Note: the PDK is modified. The flow below ran on ASAP7 with modified .lib files, in which the cells' delays, pin capacitances and power were randomly rescaled. The results are therefore not those of the original ASAP7. The other PDK files (.lef, .gds, wire RC) are unchanged.

[config.mk]
export PLATFORM = asap7
export DESIGN_NAME = exec_sequencer
export DESIGN_NICKNAME = d
export VERILOG_FILES = /design/src/rtl/calc_pkg.sv /design/src/rtl/iter_muldiv.sv /design/src/rtl/exec_sequencer.sv
export SDC_FILE = /design/constraint.sdc
export NUM_CORES = 1
export LEC_CHECK = 0
export BC_NLDM_LIB_FILES = /design/modified/asap7sc7p5t_AO_RVT_FF_nldm_211120.lib /design/modified/asap7sc7p5t_INVBUF_RVT_FF_nldm_220122.lib /design/modified/asap7sc7p5t_OA_RVT_FF_nldm_211120.lib /design/modified/asap7sc7p5t_SIMPLE_RVT_FF_nldm_211120.lib /design/modified/asap7sc7p5t_SEQ_RVT_FF_nldm_220123.lib
export BUFFER_PORTS_ARGS = -buffer_cell BUFx2_ASAP7_75t_R
export CORE_MARGIN = 1
export CORE_UTILIZATION = 55
export CORNER = BC
export CTS_CLUSTER_DIAMETER = 25
export DETAILED_ROUTE_END_ITERATION = 8
export PLACE_DENSITY = 0.76
export SETUP_SLACK_MARGIN = 30.0
export SLEW_MARGIN = 20
export SYNTH_ARGS = -nofsm -noshare
export SYNTH_HDL_FRONTEND = slang
export SYNTH_HIERARCHICAL = 1
export SYNTH_MINIMUM_KEEP_SIZE = 0
export SYNTH_SLANG_ARGS = --single-unit
[constraint.sdc]
# times in ps, capacitances in fF
create_clock -name clock -period 1135 [get_ports clock]
set_clock_uncertainty 20 [all_clocks]
set_input_delay 340.5 -clock clock [delete_from_list [all_inputs] [get_ports clock]]
set_output_delay 340.5 -clock clock [all_outputs]
set_load 2 [all_outputs]
[src/rtl/calc_pkg.sv]
// Shared operator codes and sequencer state encoding for the calculator datapath.
package calc_pkg;

  localparam logic [1:0] OP_ADD = 2'd0;
  localparam logic [1:0] OP_SUB = 2'd1;
  localparam logic [1:0] OP_MUL = 2'd2;
  localparam logic [1:0] OP_DIV = 2'd3;

  typedef enum logic [1:0] {
    ST_IDLE = 2'd0,
    ST_MUL  = 2'd1,
    ST_DIV  = 2'd2,
    ST_DONE = 2'd3
  } state_e;

endpackage

[src/rtl/iter_muldiv.sv]
// Shared iterative core: shift-add multiply and restoring divide, one step per clock.
// result/product_hi/done show the step being taken this cycle, so the caller captures them on the final edge.
module iter_muldiv #(
  parameter int unsigned WIDTH = 16
) (
  input  logic             clock,
  input  logic             reset_n,
  input  logic             start,
  input  logic             mode,
  input  logic [WIDTH-1:0] operand_a,
  input  logic [WIDTH-1:0] operand_b,
  output logic             done,
  output logic [WIDTH-1:0] product_hi,
  output logic [WIDTH-1:0] result
);

  localparam int unsigned CW = (WIDTH > 1) ? $clog2(WIDTH) : 1;
  localparam logic [CW-1:0] LAST = CW'(WIDTH - 1);

  logic             run_q;
  logic             mode_q;
  logic [CW-1:0]    cnt_q;
  logic [WIDTH-1:0] hi_q, lo_q, opd_q;
  logic [WIDTH-1:0] hi_d, lo_d, addend;
  logic [WIDTH:0]   sum, shifted;
  logic             fits;

  // hi:lo is the product/shift pair for mul, remainder:quotient for div
  always_comb begin
    addend  = lo_q[0] ? opd_q : '0;
    sum     = {1'b0, hi_q} + {1'b0, addend};
    shifted = {hi_q, lo_q[WIDTH-1]};
    fits    = (shifted >= {1'b0, opd_q});
    if (!mode_q) begin
      hi_d = sum[WIDTH:1];
      lo_d = {sum[0], lo_q[WIDTH-1:1]};
    end else if (fits) begin
      hi_d = shifted[WIDTH-1:0] - opd_q;
      lo_d = {lo_q[WIDTH-2:0], 1'b1};
    end else begin
      hi_d = shifted[WIDTH-1:0];
      lo_d = {lo_q[WIDTH-2:0], 1'b0};
    end
  end

  assign done       = run_q && (cnt_q == LAST);
  assign product_hi = hi_d;
  assign result     = lo_d;

  always_ff @(posedge clock or negedge reset_n) begin
    if (!reset_n) begin
      run_q  <= 1'b0;
      mode_q <= 1'b0;
      cnt_q  <= '0;
      hi_q   <= '0;
      lo_q   <= '0;
      opd_q  <= '0;
    end else if (start) begin
      run_q  <= 1'b1;
      mode_q <= mode;
      cnt_q  <= '0;
      hi_q   <= '0;
      lo_q   <= operand_a;
      opd_q  <= operand_b;
    end else if (run_q) begin
      hi_q  <= hi_d;
      lo_q  <= lo_d;
      cnt_q <= cnt_q + CW'(1);
      if (done) run_q <= 1'b0;
    end
  end

endmodule

[src/rtl/exec_sequencer.sv]
// Execute sequencer: single-cycle add/sub, iterative mul/div, registered result/error
// and the MS/MR/MC memory register.
module exec_sequencer
  import calc_pkg::*;
#(
  parameter int unsigned WIDTH = 16
) (
  input  logic             clock,
  input  logic             reset_n,
  input  logic             execute,
  input  logic [1:0]       op,
  input  logic [WIDTH-1:0] operand_a,
  input  logic [WIDTH-1:0] operand_b,
  input  logic             MS_in,
  input  logic             MR_in,
  input  logic             MC_in,
  output logic             busy,
  output logic [WIDTH-1:0] result,
  output logic             result_valid,
  output logic             error,
  output logic [WIDTH-1:0] mem_value,
  output logic             mem_full,
  output logic             recall_valid
);

  state_e           state_q, state_d;
  logic [WIDTH-1:0] result_q, result_d, mem_q, mem_d;
  logic             busy_q, busy_d, valid_q, valid_d, error_q, error_d;
  logic             full_q, full_d, recall_q, recall_d;
  logic             accept_c, b_zero_c, md_start_c, md_done_c;
  logic [WIDTH-1:0] md_hi_c, md_res_c;
  logic [WIDTH:0]   sum_c, diff_c;

  assign accept_c   = (state_q == ST_IDLE) && execute;
  assign b_zero_c   = (operand_b == '0);
  assign md_start_c = accept_c && ((op == OP_MUL) || ((op == OP_DIV) && !b_zero_c));
  assign sum_c      = {1'b0, operand_a} + {1'b0, operand_b};
  assign diff_c     = {1'b0, operand_a} - {1'b0, operand_b};

  iter_muldiv #(.WIDTH(WIDTH)) u_muldiv (
    .clock      (clock),
    .reset_n    (reset_n),
    .start      (md_start_c),
    .mode       (op == OP_DIV),
    .operand_a  (operand_a),
    .operand_b  (operand_b),
    .done       (md_done_c),
    .product_hi (md_hi_c),
    .result     (md_res_c)
  );

  always_ff @(posedge clock or negedge reset_n) begin
    if (!reset_n) state_q <= ST_IDLE;
    else          state_q <= state_d;
  end

  always_comb begin
    state_d = state_q;
    case (state_q)
      ST_IDLE: begin
        if (execute) begin
          case (op)
            OP_MUL:  state_d = ST_MUL;
            OP_DIV:  state_d = b_zero_c ? ST_DONE : ST_DIV;
            default: state_d = ST_DONE;
          endcase
        end
      end
      ST_MUL, ST_DIV: if (md_done_c) state_d = ST_DONE;
      ST_DONE:        state_d = ST_IDLE;
      default:        state_d = ST_IDLE;
    endcase
  end

  // Next values of the registered outputs; sub borrow is the top bit of the widened difference
  always_comb begin
    result_d = result_q;
    error_d  = error_q;
    mem_d    = mem_q;
    full_d   = full_q;
    busy_d   = (state_d != ST_IDLE);
    valid_d  = (state_d == ST_DONE);
    recall_d = MR_in && !MS_in && !MC_in;
    if (accept_c) begin
      error_d = 1'b0;
      case (op)
        OP_ADD: begin
          result_d = sum_c[WIDTH-1:0];
          error_d  = sum_c[WIDTH];
        end
        OP_SUB: begin
          result_d = diff_c[WIDTH-1:0];
          error_d  = diff_c[WIDTH];
        end
        OP_DIV: begin
          if (b_zero_c) begin
            result_d = '0;
            error_d  = 1'b1;
          end
        end
        default: ;
      endcase
    end else if (md_done_c) begin
      result_d = md_res_c;
      error_d  = (state_q == ST_MUL) && (md_hi_c != '0);
    end
    if (MC_in) begin
      mem_d  = '0;
      full_d = 1'b0;
    end else if (MS_in && !busy_q) begin
      mem_d  = result_q;
      full_d = 1'b1;
    end
  end

  always_ff @(posedge clock or negedge reset_n) begin
    if (!reset_n) begin
      result_q <= '0;
      error_q  <= 1'b0;
      mem_q    <= '0;
      full_q   <= 1'b0;
      busy_q   <= 1'b0;
      valid_q  <= 1'b0;
      recall_q <= 1'b0;
    end else begin
      result_q <= result_d;
      error_q  <= error_d;
      mem_q    <= mem_d;
      full_q   <= full_d;
      busy_q   <= busy_d;
      valid_q  <= valid_d;
      recall_q <= recall_d;
    end
  end

  assign busy         = busy_q;
  assign result       = result_q;
  assign result_valid = valid_q;
  assign error        = error_q;
  assign mem_value    = mem_q;
  assign mem_full     = full_q;
  assign recall_valid = recall_q;

endmodule
[asap7_excerpts/config.mk]
# Some lines of asap7/config.mk
# A value set with ?= is a default, which the design's own settings replace.
export DONT_USE_CELLS          = *x1p*_ASAP7* *xp*_ASAP7*
export DONT_USE_CELLS          += SDF* ICG*
export IO_PLACER_H             ?= M4
export IO_PLACER_V             ?= M5
export PLACE_DENSITY ?= 0.60
export MIN_ROUTING_LAYER       ?= M2
export MIN_CLK_ROUTING_LAYER   ?= M4
export MAX_ROUTING_LAYER       ?= M7
[asap7_excerpts/tech.lef]
# Some lines of asap7/lef/asap7_tech_1x_201209.lef
LAYER M1
  TYPE ROUTING ;
  DIRECTION VERTICAL ;
  PITCH 0.036 ;
  WIDTH 0.018 ;
END M1
LAYER M2
  TYPE ROUTING ;
  DIRECTION HORIZONTAL ;
  WIDTH 0.018 ;
  PITCH 0.045 0.036 ;
END M2
LAYER M3
  TYPE ROUTING ;
  DIRECTION VERTICAL ;
  PITCH 0.036 ;
  WIDTH 0.018 ;
END M3
LAYER M4
  TYPE ROUTING ;
  DIRECTION HORIZONTAL ;
  PITCH 0.048 ;
  WIDTH 0.024 ;
END M4
LAYER M5
  TYPE ROUTING ;
  DIRECTION VERTICAL ;
  PITCH 0.048 ;
  WIDTH 0.024 ;
END M5
LAYER M6
  TYPE ROUTING ;
  DIRECTION HORIZONTAL ;
  PITCH 0.064 ;
  WIDTH 0.032 ;
END M6
LAYER M7
  TYPE ROUTING ;
  DIRECTION VERTICAL ;
  PITCH 0.064 ;
  WIDTH 0.032 ;
  TYPE ROUTING ;
  DIRECTION VERTICAL ;
END M7
# Some lines of asap7/lef/asap7sc7p5t_28_R_1x_220121a.lef
SITE asap7sc7p5t
  CLASS CORE ;
  SIZE 0.054 BY 0.270 ;
END asap7sc7p5t
[asap7_excerpts/setRC.tcl]
# Some lines of asap7/setRC.tcl
# kohm/um and fF/um, for estimates until the routed wires are extracted.
set_layer_rc -layer M2 -resistance 4.62311E-02 -capacitance 1.84542E-01
set_layer_rc -layer M3 -resistance 3.63251E-02 -capacitance 1.53955E-01
set_layer_rc -layer M4 -resistance 2.03083E-02 -capacitance 1.89434E-01
set_layer_rc -layer M5 -resistance 1.93005E-02 -capacitance 1.71593E-01
set_layer_rc -layer M6 -resistance 1.18619E-02 -capacitance 1.76146E-01
set_layer_rc -layer M7 -resistance 1.25311E-02 -capacitance 1.47030E-01
set_wire_rc -signal -resistance 3.23151E-02 -capacitance 1.73323E-01
set_wire_rc -clock -resistance 5.13971E-02 -capacitance 1.44549E-01
[asap7_excerpts/modified/cells.lib]
/* modified .lib: these are not the original PDK's values */
/* An excerpt, not the whole library; the values are the modified ones that the flow read. It holds,
   for a selection of cell families, the type with the most total area after synthesis (run 1). It
   also covers part of the worst setup path after layout (run 1). Delay tables are given for some
   arcs of that path, cut to the rows and columns near its slews and loads. Where several tables fit
   an arc's edges, the slowest sets its delay; tables that set no delay on this path are left out.
   The other tables are samples, cut to their first index points. All files have the units and
   conditions of the first. Other cells, attributes and tables are omitted. */
/* /design/modified/asap7sc7p5t_AO_RVT_FF_nldm_211120.lib (modified) */
library (asap7sc7p5t_AO_RVT_FF_nldm_211120) {
  delay_model : table_lookup;
  capacitive_load_unit (1,ff);
  leakage_power_unit : "1pW";
  time_unit : "1ps";
  voltage_unit : "1V";
  nom_voltage : 0.77;
  lu_table_template (delay_template_7x7_x1) {
    variable_1 : input_net_transition;
    variable_2 : total_output_net_capacitance;
  }
  power_lut_template (power_template_7x7_x1) {
    variable_1 : input_transition_time;
    variable_2 : total_output_net_capacitance;
  }
  cell (AO21x1_ASAP7_75t_R) {
    area : 0.08748;
    leakage_power () {
      value : 120.562;
    }
    pin (Y) {
      direction : output;
      function : "(A1 * A2) + (B)";
      timing () {
        related_pin : "B";
        timing_sense : positive_unate;
        timing_type : combinational;
        when : "(!A1 * A2)";
        cell_fall (delay_template_7x7_x1) {
          index_1 ("10, 20, 40");
          index_2 ("0.72, 1.44");
          values ( \
            "28.6592, 32.548", \
            "32.377, 36.3043", \
            "38.1178, 42.1953" \
          );
        }
      }
      internal_power () {
        related_pin : "B";
        when : "(!A1 * !A2)";
        rise_power (power_template_7x7_x1) {
          index_1 ("5, 10, 20");
          index_2 ("0.72, 1.44, 2.88");
          values ( \
            "0.0996504, 0.104338, 0.108404", \
            "0.0948656, 0.0987232, 0.102931", \
            "0.092064, 0.0955608, 0.100005" \
          );
        }
      }
    }
    pin (A1) {
      direction : input;
      capacitance : 0.582808;
    }
    pin (A2) {
      direction : input;
      capacitance : 0.596123;
    }
    pin (B) {
      direction : input;
      capacitance : 0.596395;
    }
  }
}
/* /design/modified/asap7sc7p5t_INVBUF_RVT_FF_nldm_220122.lib (modified) */
library (asap7sc7p5t_INVBUF_RVT_FF_nldm_211120) {
  lu_table_template (delay_template_7x7_x1) {
    variable_1 : input_net_transition;
    variable_2 : total_output_net_capacitance;
  }
  cell (BUFx2_ASAP7_75t_R) {
    area : 0.0729;
    leakage_power () {
      value : 73.062;
    }
    pin (Y) {
      direction : output;
      function : "A";
      timing () {
        related_pin : "A";
        timing_sense : positive_unate;
        timing_type : combinational;
        cell_fall (delay_template_7x7_x1) {
          index_1 ("5, 10");
          index_2 ("5.76, 11.52, 23.04");
          values ( \
            "23.4994, 31.8992, 48.1843", \
            "25.4479, 33.8452, 50.1482" \
          );
        }
      }
    }
    pin (A) {
      direction : input;
      capacitance : 0.594353;
    }
  }
  cell (INVx1_ASAP7_75t_R) {
    area : 0.04374;
    leakage_power () {
      value : 34.5732;
    }
    pin (Y) {
      direction : output;
      function : "!A";
      timing () {
        related_pin : "A";
        timing_sense : negative_unate;
        timing_type : combinational;
        cell_rise (delay_template_7x7_x1) {
          index_1 ("20, 40");
          index_2 ("0.72, 1.44, 2.88, 5.76, 11.52, 23.04");
          values ( \
            "11.1185, 14.7899, 20.5751, 30.3077, 49.551, 88.0041", \
            "14.8257, 19.6943, 27.4441, 39.179, 58.7273, 97.3341" \
          );
        }
      }
    }
    pin (A) {
      direction : input;
      capacitance : 0.806785;
    }
  }
}
/* /design/modified/asap7sc7p5t_OA_RVT_FF_nldm_211120.lib (modified) */
library (asap7sc7p5t_OA_RVT_FF_nldm_211120) {
  lu_table_template (delay_template_7x7_x1) {
    variable_1 : input_net_transition;
    variable_2 : total_output_net_capacitance;
  }
  cell (OA211x2_ASAP7_75t_R) {
    area : 0.11664;
    leakage_power () {
      value : 143.93;
    }
    pin (Y) {
      direction : output;
      function : "(A1 * B * C) + (A2 * B * C)";
      timing () {
        related_pin : "C";
        timing_sense : positive_unate;
        timing_type : combinational;
        when : "(A1 * A2 * B)";
        cell_fall (delay_template_7x7_x1) {
          index_1 ("160, 320");
          index_2 ("1.44, 2.88");
          values ( \
            "87.8223, 92.2042", \
            "121.286, 126.216" \
          );
        }
      }
    }
    pin (A1) {
      direction : input;
      capacitance : 0.551989;
    }
    pin (A2) {
      direction : input;
      capacitance : 0.581827;
    }
    pin (B) {
      direction : input;
      capacitance : 0.445757;
    }
    pin (C) {
      direction : input;
      capacitance : 0.456206;
    }
  }
}
/* /design/modified/asap7sc7p5t_SIMPLE_RVT_FF_nldm_211120.lib (modified) */
library (asap7sc7p5t_SIMPLE_RVT_FF_nldm_250407) {
  lu_table_template (delay_template_7x7) {
    variable_1 : input_net_transition;
    variable_2 : total_output_net_capacitance;
  }
  power_lut_template (power_template_7x7) {
    variable_1 : input_transition_time;
    variable_2 : total_output_net_capacitance;
  }
  cell (AND2x2_ASAP7_75t_R) {
    area : 0.08748;
    cell_leakage_power : 87.7339;
    leakage_power () {
      value : 87.7339;
    }
    pin (Y) {
      direction : output;
      function : "(A * B)";
      timing () {
        related_pin : "A";
        timing_sense : positive_unate;
        timing_type : combinational;
        cell_rise (delay_template_7x7) {
          index_1 ("5, 10, 20");
          index_2 ("1.44, 2.88");
          values ( \
            "13.487, 15.7964", \
            "14.3872, 16.6944", \
            "15.9938, 18.3132" \
          );
        }
      }
    }
    pin (A) {
      direction : input;
      capacitance : 0.718219;
    }
    pin (B) {
      direction : input;
      capacitance : 0.732804;
    }
  }
  cell (MAJx2_ASAP7_75t_R) {
    area : 0.13122;
    cell_leakage_power : 187.984;
    leakage_power () {
      value : 187.984;
    }
    pin (Y) {
      direction : output;
      function : "(A * B) + (A * C) + (B * C)";
      timing () {
        related_pin : "A";
        timing_sense : positive_unate;
        timing_type : combinational;
        cell_rise (delay_template_7x7) {
          index_1 ("5, 10");
          index_2 ("1.44, 2.88, 5.76");
          values ( \
            "25.7885, 29.7784, 36.6038", \
            "28.0298, 32.0135, 38.8223" \
          );
        }
      }
    }
    pin (A) {
      direction : input;
      capacitance : 0.620484;
    }
    pin (B) {
      direction : input;
      capacitance : 1.17566;
    }
    pin (C) {
      direction : input;
      capacitance : 1.01244;
    }
  }
  cell (NAND2x1_ASAP7_75t_R) {
    area : 0.08748;
    cell_leakage_power : 67.9112;
    leakage_power () {
      value : 67.9112;
    }
    pin (Y) {
      direction : output;
      function : "(!A) + (!B)";
      timing () {
        related_pin : "A";
        timing_sense : negative_unate;
        timing_type : combinational;
        cell_rise (delay_template_7x7) {
          index_1 ("5, 10, 20");
          index_2 ("0.72, 1.44");
          values ( \
            "7.057, 8.87905", \
            "8.54852, 10.3815", \
            "11.1878, 13.3687" \
          );
        }
      }
    }
    pin (A) {
      direction : input;
      capacitance : 1.43504;
    }
    pin (B) {
      direction : input;
      capacitance : 1.43713;
    }
  }
  cell (NOR2x1_ASAP7_75t_R) {
    area : 0.08748;
    cell_leakage_power : 49.5427;
    leakage_power () {
      value : 49.5427;
    }
    pin (Y) {
      direction : output;
      function : "(!A * !B)";
      timing () {
        related_pin : "A";
        timing_sense : negative_unate;
        timing_type : combinational;
        cell_fall (delay_template_7x7) {
          index_1 ("40, 80, 160, 320");
          index_2 ("0.72, 1.44");
          values ( \
            "13.5844, 16.5303", \
            "17.7007, 21.4853", \
            "23.3608, 28.251", \
            "31.3092, 37.6926" \
          );
        }
      }
    }
    pin (A) {
      direction : input;
      capacitance : 1.10033;
    }
    pin (B) {
      direction : input;
      capacitance : 1.11523;
    }
  }
  cell (OR3x1_ASAP7_75t_R) {
    area : 0.08748;
    cell_leakage_power : 51.6928;
    leakage_power () {
      value : 51.6928;
    }
    pin (Y) {
      direction : output;
      function : "(A) + (B) + (C)";
      timing () {
        related_pin : "C";
        timing_sense : positive_unate;
        timing_type : combinational;
        cell_fall (delay_template_7x7) {
          index_1 ("20, 40, 80");
          index_2 ("1.44, 2.88, 5.76");
          values ( \
            "24.8895, 29.1497, 36.5426", \
            "27.5249, 31.9081, 39.4055", \
            "31.6153, 36.1276, 43.787" \
          );
        }
      }
    }
    pin (A) {
      direction : input;
      capacitance : 0.705991;
    }
    pin (B) {
      direction : input;
      capacitance : 0.662242;
    }
    pin (C) {
      direction : input;
      capacitance : 0.697969;
    }
  }
  cell (TIEHIx1_ASAP7_75t_R) {
    area : 0.04374;
    cell_leakage_power : 0.795658;
    leakage_power () {
      value : 0.795658;
    }
    pin (H) {
      direction : output;
      function : "1";
    }
  }
  cell (XNOR2x2_ASAP7_75t_R) {
    area : 0.16038;
    cell_leakage_power : 123.492;
    leakage_power () {
      value : 123.492;
    }
    pin (Y) {
      direction : output;
      function : "(A * B) + (!A * !B)";
      timing () {
        related_pin : "A";
        timing_sense : non_unate;
        timing_type : combinational;
        cell_rise (delay_template_7x7) {
          index_1 ("5, 10, 20");
          index_2 ("1.44, 2.88, 5.76");
          values ( \
            "20.5279, 22.7727, 26.8028", \
            "21.6718, 23.9219, 27.9479", \
            "23.6738, 25.921, 29.9574" \
          );
        }
      }
      internal_power () {
        related_pin : "B";
        rise_power (power_template_7x7) {
          index_1 ("5, 10, 20");
          index_2 ("1.44, 2.88");
          values ( \
            "1.12751, 1.1453", \
            "1.11674, 1.13347", \
            "1.11021, 1.12727" \
          );
        }
      }
    }
    pin (A) {
      direction : input;
      capacitance : 1.42856;
    }
    pin (B) {
      direction : input;
      capacitance : 1.33893;
    }
  }
}
/* /design/modified/asap7sc7p5t_SEQ_RVT_FF_nldm_220123.lib (modified) */
library (asap7sc7p5t_SEQ_RVT_FF_nldm_220123) {
  lu_table_template (delay_template_7x7) {
    variable_1 : input_net_transition;
    variable_2 : total_output_net_capacitance;
  }
  power_lut_template (passive_power_template_7x1) {
    variable_1 : input_transition_time;
  }
  cell (DFFASRHQNx1_ASAP7_75t_R) {
    area : 0.37908;
    leakage_power () {
      value : 146.817;
    }
    pin (QN) {
      direction : output;
      function : "IQN";
      timing () {
        related_pin : "CLK";
        timing_sense : non_unate;
        timing_type : rising_edge;
        cell_rise (delay_template_7x7) {
          index_1 ("5, 10, 20");
          index_2 ("0.72, 1.44, 2.88");
          values ( \
            "42.4855, 46.5472, 53.2512", \
            "44.2279, 48.3011, 55.0084", \
            "47.3418, 51.4156, 58.1223" \
          );
        }
      }
    }
    pin (CLK) {
      direction : input;
      capacitance : 0.669192;
      internal_power () {
        when : "(!D * !RESETN * !SETN * !QN)";
        rise_power (passive_power_template_7x1) {
          index_1 ("5, 10");
          values ( \
            "0.25422, 0.250542" \
          );
        }
      }
    }
    pin (D) {
      direction : input;
      capacitance : 0.829161;
    }
    pin (RESETN) {
      direction : input;
      capacitance : 1.06787;
    }
    pin (SETN) {
      direction : input;
      capacitance : 1.54873;
    }
    ff (IQN,IQNN) {
      clear : "!SETN";
      clocked_on : "CLK";
      next_state : "!D";
      preset : "!RESETN";
    }
  }
}
Results with the modified .lib:
The excerpt's cells in the synthesized netlist (run 1)

Instances and area:

| cell             | count | area of all instances (µm²) |
|---|---|---|
| DFFASRHQNx1      | 93    | 35.254 |
| XNOR2x2          | 77    | 12.349 |
| AO21x1           | 116   | 10.148 |
| AND2x2           | 114   | 9.973 |
| NAND2x1          | 73    | 6.386 |
| OA211x2          | 52    | 6.065 |
| INVx1            | 119   | 5.205 |
| MAJx2            | 39    | 5.118 |
| BUFx2            | 59    | 4.301 |
| OR3x1            | 41    | 3.587 |
| NOR2x1           | 40    | 3.499 |
| TIEHIx1          | 2     | 0.087 |
| other types (45) | 320   | 40.416 |
| all cells        | 1145  | 142.388 |

Cell delays on the worst setup path of the routed design (run 1)

Loads are pin plus wire capacitance. Wire resistance can move a delay away from a plain table lookup.

Path kind: input to register
Input arrival: 340.5 ps

Arcs:

| cell    | timing arc | transitions  | wire delay to the input (ps) | input slew (ps) | fanout | load (fF) | cell delay (ps) |
|---|---|---|---|---|---|---|---|
| BUFx2   | A to Y     | fall to fall | 0.0                          | 0.1             | 7      | 8.23      | 24.1 |
| INVx1   | A to Y     | fall to rise | 1.6                          | 31.0            | 18     | 14.20     | 62.7 |
| NOR2x1  | A to Y     | rise to fall | 1.7                          | 116.6           | 1      | 0.75      | 20.5 |
| OR3x1   | C to Y     | fall to fall | 0.1                          | 23.8            | 3      | 3.16      | 30.3 |
| INVx1   | A to Y     | fall to rise | 0.2                          | 22.4            | 1      | 0.73      | 11.6 |
| BUFx3   | A to Y     | rise to rise | 0.0                          | 13.3            | 39     | 34.72     | 51.0 |
| INVx1   | A to Y     | rise to fall | 5.3                          | 95.3            | 27     | 22.48     | 104.0 |
| OA211x2 | C to Y     | fall to fall | 5.3                          | 168.7           | 1      | 0.71      | 87.4 |
| AO21x1  | B to Y     | fall to fall | 0.1                          | 18.0            | 1      | 0.91      | 32.7 |

Data arrival time: 779.1 ps
Data required time: 1174.4 ps
Path slack: 395.3 ps

Results with the modified .lib:
==> impl_metrics.json, run 1 <==
{
  "fin_hold_ws_ps": 20.20,
  "worstMarginPinSlew_ps": 236.4,
  "min_from": "result[14]",
  "cp_max_fo": 39,
  "synth_seq_cells": 93,
  "place_congestion": 0.5903,
  "dr.pass1.iters": 4,
  "first_global_vias": 9614,
  "h-tree-depth": 3,
  "vdd_drop_max_v": 0.003077,
  "rr_worst_depth": 17,
  "final_cells": 1372,
  "drc": 0,
  "fin_tns_setup_ps": 0,
  "critPathRequiredTime_ps": 1174,
  "power_uw": 1343,
  "critPathCaptureType": "register",
  "antenna_cells": 0,
  "via_per_inst": 7.869,
  "hold_viol": 0,
  "r2r_start": "u_muldiv/lo_q[0]",
  "die_w_um": 18.09,
  "rows": 59,
  "timing.rr.end": "error",
  "drive_gt1_frac": 0.4131,
  "initial_core_util": 0.5573,
  "grt-ovfl-total": 0,
  "outcome": "finished clean",
  "cap_viol_max_count": 0,
  "vias": 10800,
  "worstSetupPathType": "in -> reg",
  "wl_m2_um": 1162,
  "wl_m3_um": 1522,
  "clk_pin_slew_ps": 38,
  "synth_cells": 1145,
  "whs_path_depth": 1,
  "cts_inserted_buffers": 9,
  "wl_m4_um": 378,
  "fin_crit_ps": 739.7,
  "area_delta_synth_final_pct": 5.397,
  "dp_cells": 1356,
  "io_pins": 77,
  "cts_setup_buffers": 0,
  "post-route-period-util": 0.6517,
  "grt_max_degree": 57,
  "min_path_type": "reg -> reg",
  "crit_arrival_ps": 779,
  "synthArstFlopShare": 1.000,
  "synth_ff_type": "DFFASRHQNx1",
  "r2r_setup_slack_ps": 449,
  "max_freq_ghz": 1.352,
  "wl_per_cell_um": 2.277,
  "synth_area_um2": 142.4,
  "drv_slew": 0,
  "portBuffers": 76,
  "cts_sinks": 93,
  "start_kind": "input pin",
  "grt_use_total": 0.1140,
  "nets": 1293,
  "rsz0062_at_grt": "false",
  "clock-root-buffer": "BUFx4",
  "synth.distinct_cells": 57,
  "p_leak_uw": 0.08875,
  "cts_tree": "done",
  "clk_latency_ps": 68,
  "routed_wl_um": 3124,
  "dp_hpwl_um": 2395,
  "avgSynthCellArea_um2": 0.1244,
  "drt-initial-drc-count": 269,
  "dieArea_um2": 327.2,
  "maxSlewHeadroom": 0.2612,
  "fp.dieH_um": 18.09,
  "cts_buffer_depth": 2,
  "post_cts_resized": 0,
  "setup_violations": 0,
  "grt_pass1_wl_um": 4846,
  "whs_endpoint": "mem_value[14]",
  "fillers": 1389,
  "powerDensity_nw_per_um2": 8952,
  "hold_buffers": 0,
  "ant_nets": 0,
  "coreArea_um2": 255.5,
  "synth-seq-area-share": 0.2476,
  "yosys_warnings": 33
}
==> worst max-delay path: stages <==
cell and delay (ps):
BUFx2 24, INVx1 63, NOR2x1 20, OR3x1 30, INVx1 12, BUFx3 51
INVx1 104, OA211x2 87, AO21x1 33
==> per-layer routing <==
layer | part of all wire | vias up | GRT usage
M1 | - | 4024 | -
M2 | 0.37 | 5955 | 0.2845
M3 | 0.49 | 749 | 0.2286
M4 | 0.12 | 68 | 0.02337
M5 | 0.020 | 0 | 0.02067
M6 | 0 | 0 | 0
M7 | 0 | - | 0
==> Yosys cell counts (3+ instances only) <==
| cell type | number | share of area |
|---|---|---|
| AO31x2 | 4 | 0.0066 |
| AO22x1 | 11 | 0.010 |
| OAI22x1 | 19 | 0.019 |
| OA22x2 | 7 | 0.0072 |
| OR5x1 | 5 | 0.0041 |
| OR2x2 | 24 | 0.015 |
| AND3x1 | 27 | 0.017 |
| BUFx12f | 6 | 0.011 |
| AO211x2 | 3 | 0.0049 |
| AO32x1 | 12 | 0.0098 |
| OR3x1 | 41 | 0.025 |
| NAND2x1 | 73 | 0.045 |
| NAND3x1 | 3 | 0.0034 |
| BUFx2 | 59 | 0.030 |
| NOR2x1 | 40 | 0.025 |
| OA31x2 | 5 | 0.0077 |
| AO21x2 | 4 | 0.0029 |
| MAJx2 | 39 | 0.036 |
| XNOR2x2 | 77 | 0.087 |
| INVx1 | 119 | 0.037 |
| AO21x1 | 116 | 0.071 |
| OR4x1 | 19 | 0.014 |
| FAx1 | 4 | 0.0057 |
| XOR2x2 | 15 | 0.017 |
| AND4x1 | 5 | 0.0036 |
| AO221x1 | 11 | 0.011 |
| AOI21x1 | 19 | 0.016 |
| OA211x2 | 52 | 0.043 |
| AND2x2 | 114 | 0.070 |
| AOI211x1 | 6 | 0.0074 |
| OAI21x1 | 12 | 0.0098 |
| OA21x2 | 52 | 0.037 |
| BUFx6f | 10 | 0.010 |
| INVx4 | 4 | 0.0025 |
| INVx2 | 6 | 0.0025 |
| DFFASRHQNx1 | 93 | 0.25 |
==> where the power goes <==
group / switching (µW) / internal (µW)
registers: 124 / 154
logic: 484 / 486
clock network: 66.5 / 27.8
total: 675 / 668
==> cell usage in the layout, fill, tap and decap left out, types with 52 or more instances in the layout <==
master       instances
OA21x2              52
DFFASRHQNx1         93
AO21x1             116
AND2x2             114
NAND2x1             73
OA211x2             52
XNOR2x2             77
BUFx2               75
TIEHIx1             93
INVx1              119
==> kinds of logic (layout without fill, tap and decap cells) <==
kind of cell / after synthesis / count (layout) / share of synthesized area
xor gates and xnor gates: 94 / 94 / 0.1061
AOI/OAI and AO/OA: 344 / 344 / 0.2764
DFF: 93 / 93 / 0.2476
other: 2 / 93 / 0.0006144
and+or+nand+nor: 356 / 356 / 0.2253
adders and majority gates: 43 / 43 / 0.04168
buffers and inverters: 213 / 231 / 0.1024
==> layout make-up <==
type | count | area [µm²] | area share
flip-flops and latches | 93 | 35.25 | 0.2349
clock inverters | 7 | 1.443 | 0.009618
repair buffers | 83 | 6.167 | 0.04110
multi-input cells | 837 | 92.47 | 0.6161
tie cells | 93 | 4.068 | 0.02711
inverters | 132 | 6.313 | 0.04207
clock buffers | 9 | 0.9185 | 0.006121
well taps | 118 | 3.441 | 0.02293
==> flip-flops by register name, indices dropped and copies added, names as in the netlist <==
register	count
u_muldiv/mode_q	1
state_q	2
u_muldiv/lo_q	16
recall_valid	1
u_muldiv/opd_q	16
error	1
u_muldiv/cnt_q	4
mem_full	1
mem_value	16
u_muldiv/run_q	1
u_muldiv/hi_q	16
result	16
result_valid	1
busy	1
==> per-stage QoR <==
stage | worst slack (ps) | utilization | cell area (µm²)
after floorplan | 427.0 | - | 146.4
after global placement | 343.7 | 0.5782 | 147.7
after detailed placement | 338.8 | 0.5782 | 147.7
after CTS | 408.5 | 0.5874 | 150.1
after global routing | 382.2 | 0.5874 | 150.1
final | 395.3 | 0.5874 | 150.1
==> how the worst max path moves through the flow <==
stage / startpoint / end / cells after the start
4_1_cts: op[0] / u_muldiv/lo_q[15] / 9
3_5_place_dp: op[0] / u_muldiv/lo_q[15] / 9
6_report: op[0] / u_muldiv/lo_q[15] / 9
2_1_floorplan: u_muldiv/lo_q[0] / error / 20
3_3_place_gp: op[0] / u_muldiv/hi_q[13] / 9
5_1_grt: op[0] / u_muldiv/lo_q[15] / 9
Note: power is estimated with default switching activity, not from simulation.
==> run 2: changes to the inputs <==
==> constraint.sdc (replaced) <==
# times in ps, capacitances in fF
create_clock -name clock -period 750 [get_ports clock]
set_clock_uncertainty 20 [all_clocks]
set_input_delay 225 -clock clock [delete_from_list [all_inputs] [get_ports clock]]
set_output_delay 225 -clock clock [all_outputs]
set_load 2 [all_outputs]
Results with the modified .lib:
==> run 2 against run 1 <==
  * Setup slack worse by 300 ps
  * Core utilization up 0.30 points
  * Clock-buffer cell count up 1
  * Final cell count up 0.29%
  * Hold slack better by 2.7 ps
  * Sequential power up 51%
  * Global-route usage up 0.15 points
  * Non-clock buffer count up 4
  * Highest routed layer unchanged
==> impl_metrics.json, run 2 (synthesis gave the netlist of run 1 again) <==
{
  "critPathRequiredTime_ps": 790,
  "wl_per_cell_um": 2.291,
  "drc": 0,
  "h-tree-depth": 3,
  "fin_area_um2": 150.8,
  "maxSlewHeadroom": 0.3578,
  "cts_buffer_depth": 2,
  "clk_pin_slew_ps": 36,
  "p_seq_frac": 0.208,
  "dr.pass1.iters": 4,
  "io_pins": 77,
  "cts_setup_buffers": 0,
  "drive_gt1_frac": 0.4149,
  "nets": 1297,
  "vdd_drop_max_v": 0.004207,
  "dp_hpwl_um": 2410,
  "setup_violations": 0,
  "switchingPower_uw": 1022,
  "power.internal_uw": 1011,
  "wl_m4_um": 359,
  "hold_viol": 0,
  "grt_max_degree": 94,
  "p_sw_frac": 0.5028,
  "hold_buffers": 0,
  "clock-root-buffer": "BUFx4",
  "drt-initial-drc-count": 235,
  "setup_ws_ps": 95.51,
  "wl_m2_um": 1194,
  "area_delta_synth_final_pct": 5.939,
  "dieArea_um2": 327.2,
  "outcome": "finished clean",
  "grt_pass1_wl_um": 4912,
  "worstMarginPinSlew_ps": 205.5,
  "portBuffers": 76,
  "wl_m3_um": 1541,
  "cts_sinks": 93,
  "ant_nets": 0,
  "first_global_vias": 9728,
  "post_cts_resized": 0,
  "initial_core_util": 0.5573,
  "fin_tns_setup_ps": 0,
  "worstSetupPathType": "reg -> reg",
  "place_congestion": 0.5998,
  "start_kind": "register",
  "final_cell_mix": "INVx1, AO21x1, AND2x2",
  "powerDensity_nw_per_um2": 13480,
  "fin_crit_ps": 654.5,
  "vias": 10940,
  "place_ws_ps": 111.3,
  "fp.dieH_um": 18.09,
  "routed_wl_um": 3152,
  "drv_slew": 0,
  "antenna_cells": 0,
  "grt_use_total": 0.1155,
  "cts_inserted_buffers": 9,
  "post_dp_cell_area_um2": 148.0,
  "power.share.clock": 0.067,
  "cts_tree": "done",
  "rows": 59,
  "critPathCaptureType": "register",
  "clk_latency_ps": 67,
  "grt-ovfl-total": 0,
  "coreArea_um2": 255.5,
  "crit_arrival_ps": 694,
  "power_uw": 2033,
  "power_frac_comb": 0.726,
  "final_common_cell": "INVx1",
  "cap_viol_max_count": 0,
  "die_w_um": 18.09,
  "via_per_inst": 7.951,
  "max_freq_ghz": 1.528,
  "cp_max_fo": 37,
  "p_leak_uw": 0.08909,
  "post-route-period-util": 0.8727,
  "rsz0062_at_grt": "false",
  "min_path_type": "reg -> reg"
}
[run 2: worst paths after layout]
check                                  from           endpoint  slack (ps)  cells past startpoint
hold / removal                    result[8]       mem_value[8]          23                      1
setup / recovery           u_muldiv/lo_q[0]              error          96                     15
min in group asynchronous           reset_n  u_muldiv/hi_q[13]         154                      2
hold reg to reg                   result[8]       mem_value[8]          23                      1
max in group asynchronous           reset_n   u_muldiv/lo_q[1]         476                      3
setup reg to reg           u_muldiv/lo_q[0]              error          96                     15
[run 2: power groups by stage]
stage / logic [µW] / clock network [µW] / registers, µW
4_1_cts: 1460 / 135 / 421
3_5_place_dp: 1460 / 0 / 425
6_report: 1480 / 136 / 422
3_3_place_gp: 1450 / 0 / 424
2_1_floorplan: 1460 / 0 / 307
5_1_grt: 1530 / 141 / 429
[run 2: through the flow]
| step | util | hold WS (ps) | std cells |
|---|---|---|---|
| after global routing | 0.5904 | 23.44 | 1376 |
| after global placement | 0.5794 | 26.63 | 1359 |
| after CTS | 0.5892 | 23.08 | 1375 |
| after floorplan | - | 26.26 | 1236 |
| after detailed placement | 0.5794 | 27.00 | 1359 |
| final | 0.5904 | 22.88 | 1376 |
[run 2: final cells by class]
type	count	area (µm²)
clock buffer	10	1.006
tie	93	4.068
sequential	93	35.25
timing repair buffer	87	6.809
multi-input combinational	837	92.47
fill	1417	104.6
inverter	132	6.313
clock inverter	6	1.487
tap	118	3.441
[run 2: layer usage]
layer | GRT usage | vias to the layer above | part of all wire
M7 | 0 | - | 0
M6 | 0 | 0 | 0
M5 | 0.01993 | 0 | 0.018
M4 | 0.02589 | 62 | 0.11
M3 | 0.2329 | 737 | 0.49
M2 | 0.2850 | 6111 | 0.38
M1 | - | 4030 | -
[run 2: critical path, cell delays in order (launching register included)]
cell and delay [ps]:
DFFASRHQNx1 60, BUFx3 49, INVx1 85, OA21x2 40
OR3x1 20, AO32x1 56, AO21x1 47, AND2x2 23
OA211x2 30, OA31x2 25, OR4x1 28, OR5x1 35
OA211x2 31, AOI21x1 20, AO32x1 43, AOI21x1 17
==> run 3: changes to the inputs <==
--- a/config.mk
+++ b/config.mk
@@ -12,6 +12,7 @@
 export CORNER = BC
 export CTS_CLUSTER_DIAMETER = 25
 export DETAILED_ROUTE_END_ITERATION = 8
+export MAX_ROUTING_LAYER = M5
 export PLACE_DENSITY = 0.76
 export SETUP_SLACK_MARGIN = 30.0
 export SLEW_MARGIN = 20
Results with the modified .lib:
==> run 3 against run 2 <==
  * Critical path depth rose by 1
  * Sequential share of layout area barely moved
  * Combinational power is essentially flat
  * Clock power is 10% higher
  * Die area unchanged
  * Sequential power hardly changed
  * Largest cell class unchanged
==> impl_metrics.json, run 3 (synthesis gave the netlist of run 1 again) <==
{
  "fillers": 1396,
  "cts_inserted_buffers": 9,
  "min_path_type": "reg -> reg",
  "cap_viol_max_count": 0,
  "crit_path_top_delay_cell": "DFFASRHQNx1",
  "dp_hpwl_um": 2406,
  "antenna_cells": 0,
  "io_pins": 77,
  "grt-ovfl-total": 0,
  "max_freq_ghz": 1.532,
  "place_congestion": 0.6672,
  "cts_setup_buffers": 0,
  "clk_latency_ps": 67,
  "drc": 0,
  "hold_buffers": 0,
  "crit_buf_inv": 1,
  "dieArea_um2": 327.2,
  "cp_max_fo": 7,
  "critPathRequiredTime_ps": 789,
  "area_delta_synth_final_pct": 6.011,
  "hold_viol": 0,
  "h-tree-depth": 3,
  "worstMarginPinSlew_ps": 207.1,
  "final_common_cell": "INVx1",
  "worstSetupPathType": "reg -> reg",
  "path_cells": "OR3x1 > FAx1 > INVx1 > AO21x1 > OA33x2 > AO32x1 > AO21x1 > AND2x2 > OA211x2 > OA31x2 > OR4x1 > OR5x1 > OA211x2 > AOI21x1 > AO32x1 > AOI21x1",
  "initial_core_util": 0.5573,
  "rows": 59,
  "post_cts_resized": 0,
  "crit_arrival_ps": 692,
  "ant_nets": 0,
  "clock-root-buffer": "BUFx4",
  "drv_slew": 0,
  "final_cell_mix": "INVx1, AO21x1, AND2x2",
  "start_kind": "register",
  "timing.rr.end": "error",
  "setup_violations": 0,
  "die_w_um": 18.09,
  "fin_tns_setup_ps": 0,
  "rr_worst_depth": 16,
  "cts_sinks": 93,
  "coreArea_um2": 255.5,
  "dr.pass1.iters": 4,
  "clk_pin_slew_ps": 40,
  "fin_util": 0.5908,
  "r2r_setup_slack_ps": 97,
  "whs_path_depth": 1,
  "routed_wl_um": 3142,
  "drive_gt1_frac": 0.4149,
  "drt-initial-drc-count": 286,
  "vdd_drop_max_v": 0.004033,
  "outcome": "finished clean",
  "cp_slowest_stage_delay_ps": 79,
  "post-route-period-util": 0.8703,
  "grt_pass1_wl_um": 4921,
  "min_from": "result[10]",
  "vias": 10680,
  "rsz0062_at_grt": "false",
  "first_global_vias": 9625,
  "grt_use_total": 0.1514,
  "cts_buffer_depth": 2,
  "critPathCaptureType": "register",
  "fin_crit_ps": 652.7,
  "wl_per_cell_um": 2.283,
  "grt_max_degree": 94,
  "maxSlewHeadroom": 0.3529,
  "p_leak_uw": 0.08941,
  "r2r_start": "u_muldiv/hi_q[0]",
  "via_per_inst": 7.763,
  "fp.dieH_um": 18.09,
  "fin_hold_ws_ps": 19.84,
  "nets": 1297,
  "whs_endpoint": "mem_value[10]",
  "portBuffers": 76,
  "powerDensity_nw_per_um2": 13560,
  "critPathTopFamily": "compound AO/OA/AOI/OAI gates",
  "cts_tree": "done"
}
[run 3: cell count changes in the layout (fill, tap and decap cells not counted)]
cell / change
CKINVDCx10: +2
CKINVDCx8: -2
BUFx16f: +1
BUFx3: -1
CKINVDCx6p67: -1
INVx3: -1
INVx4: +1
INVx8: +1
[run 3: metal layers]
metal  GRT usage  routed length, µm
M6             -                  0
M3        0.2356               1550
M7             -                  0
M2        0.2810               1177
M4       0.02939                360
M5       0.02042                 54
[run 3: worst register-to-register path, stage delays in order, from the launching register on]
cell         delay (ps)
DFFASRHQNx1          79
OR3x1                37
FAx1                 47
INVx1                26
AO21x1               36
OA33x2               40
AO32x1               60
AO21x1               47
AND2x2               23
OA211x2              30
OA31x2               25
OR4x1                28
OR5x1                35
OA211x2              32
AOI21x1              21
AO32x1               43
AOI21x1              17
[run 3: worst max path at each step]
stage | from | cells past startpoint | slack [ps] | end
after floorplan | u_muldiv/lo_q[0] | 20 | 42 | error
after global placement | u_muldiv/hi_q[0] | 16 | 120 | error
after detailed placement | u_muldiv/hi_q[0] | 16 | 110 | error
after CTS | u_muldiv/hi_q[0] | 16 | 104 | error
after global routing | u_muldiv/hi_q[0] | 16 | 87 | error
final | u_muldiv/hi_q[0] | 16 | 97 | error
[run 3: area by class of cell]
| class | count | area (µm²) | area share |
|---|---|---|---|
| Multi-Input combinational cell | 837 | 92.47 | 0.6126 |
| Sequential cell | 93 | 35.25 | 0.2336 |
| Timing Repair Buffer | 87 | 6.809 | 0.04511 |
| Inverter | 132 | 6.313 | 0.04182 |
| Tie cell | 93 | 4.068 | 0.02695 |
| Tap cell | 118 | 3.441 | 0.02280 |
| Clock inverter | 6 | 1.356 | 0.008983 |
| Clock buffer | 10 | 1.239 | 0.008210 |
[run 3: where the power goes]
part	switching [µW]	internal [µW]	leakage (µW)	total, µW
Clock	99.6	50.2	0.00159	150
Combinational	737	737	0.0796	1470
Sequential	189	233	0.00819	422
Total	1030	1020	0.0894	2050
[run 3: metrics by stage]
step	instance area, µm²	setup slack, ps	cells	power (µW)
global route	150.9	86.80	1376	2112
global placement	148.0	120.5	1359	1872
floorplan	146.4	42.01	1236	1766
CTS	150.6	103.9	1375	2033
finish	150.9	97.29	1376	2047
detailed placement	148.0	110.4	1359	1882
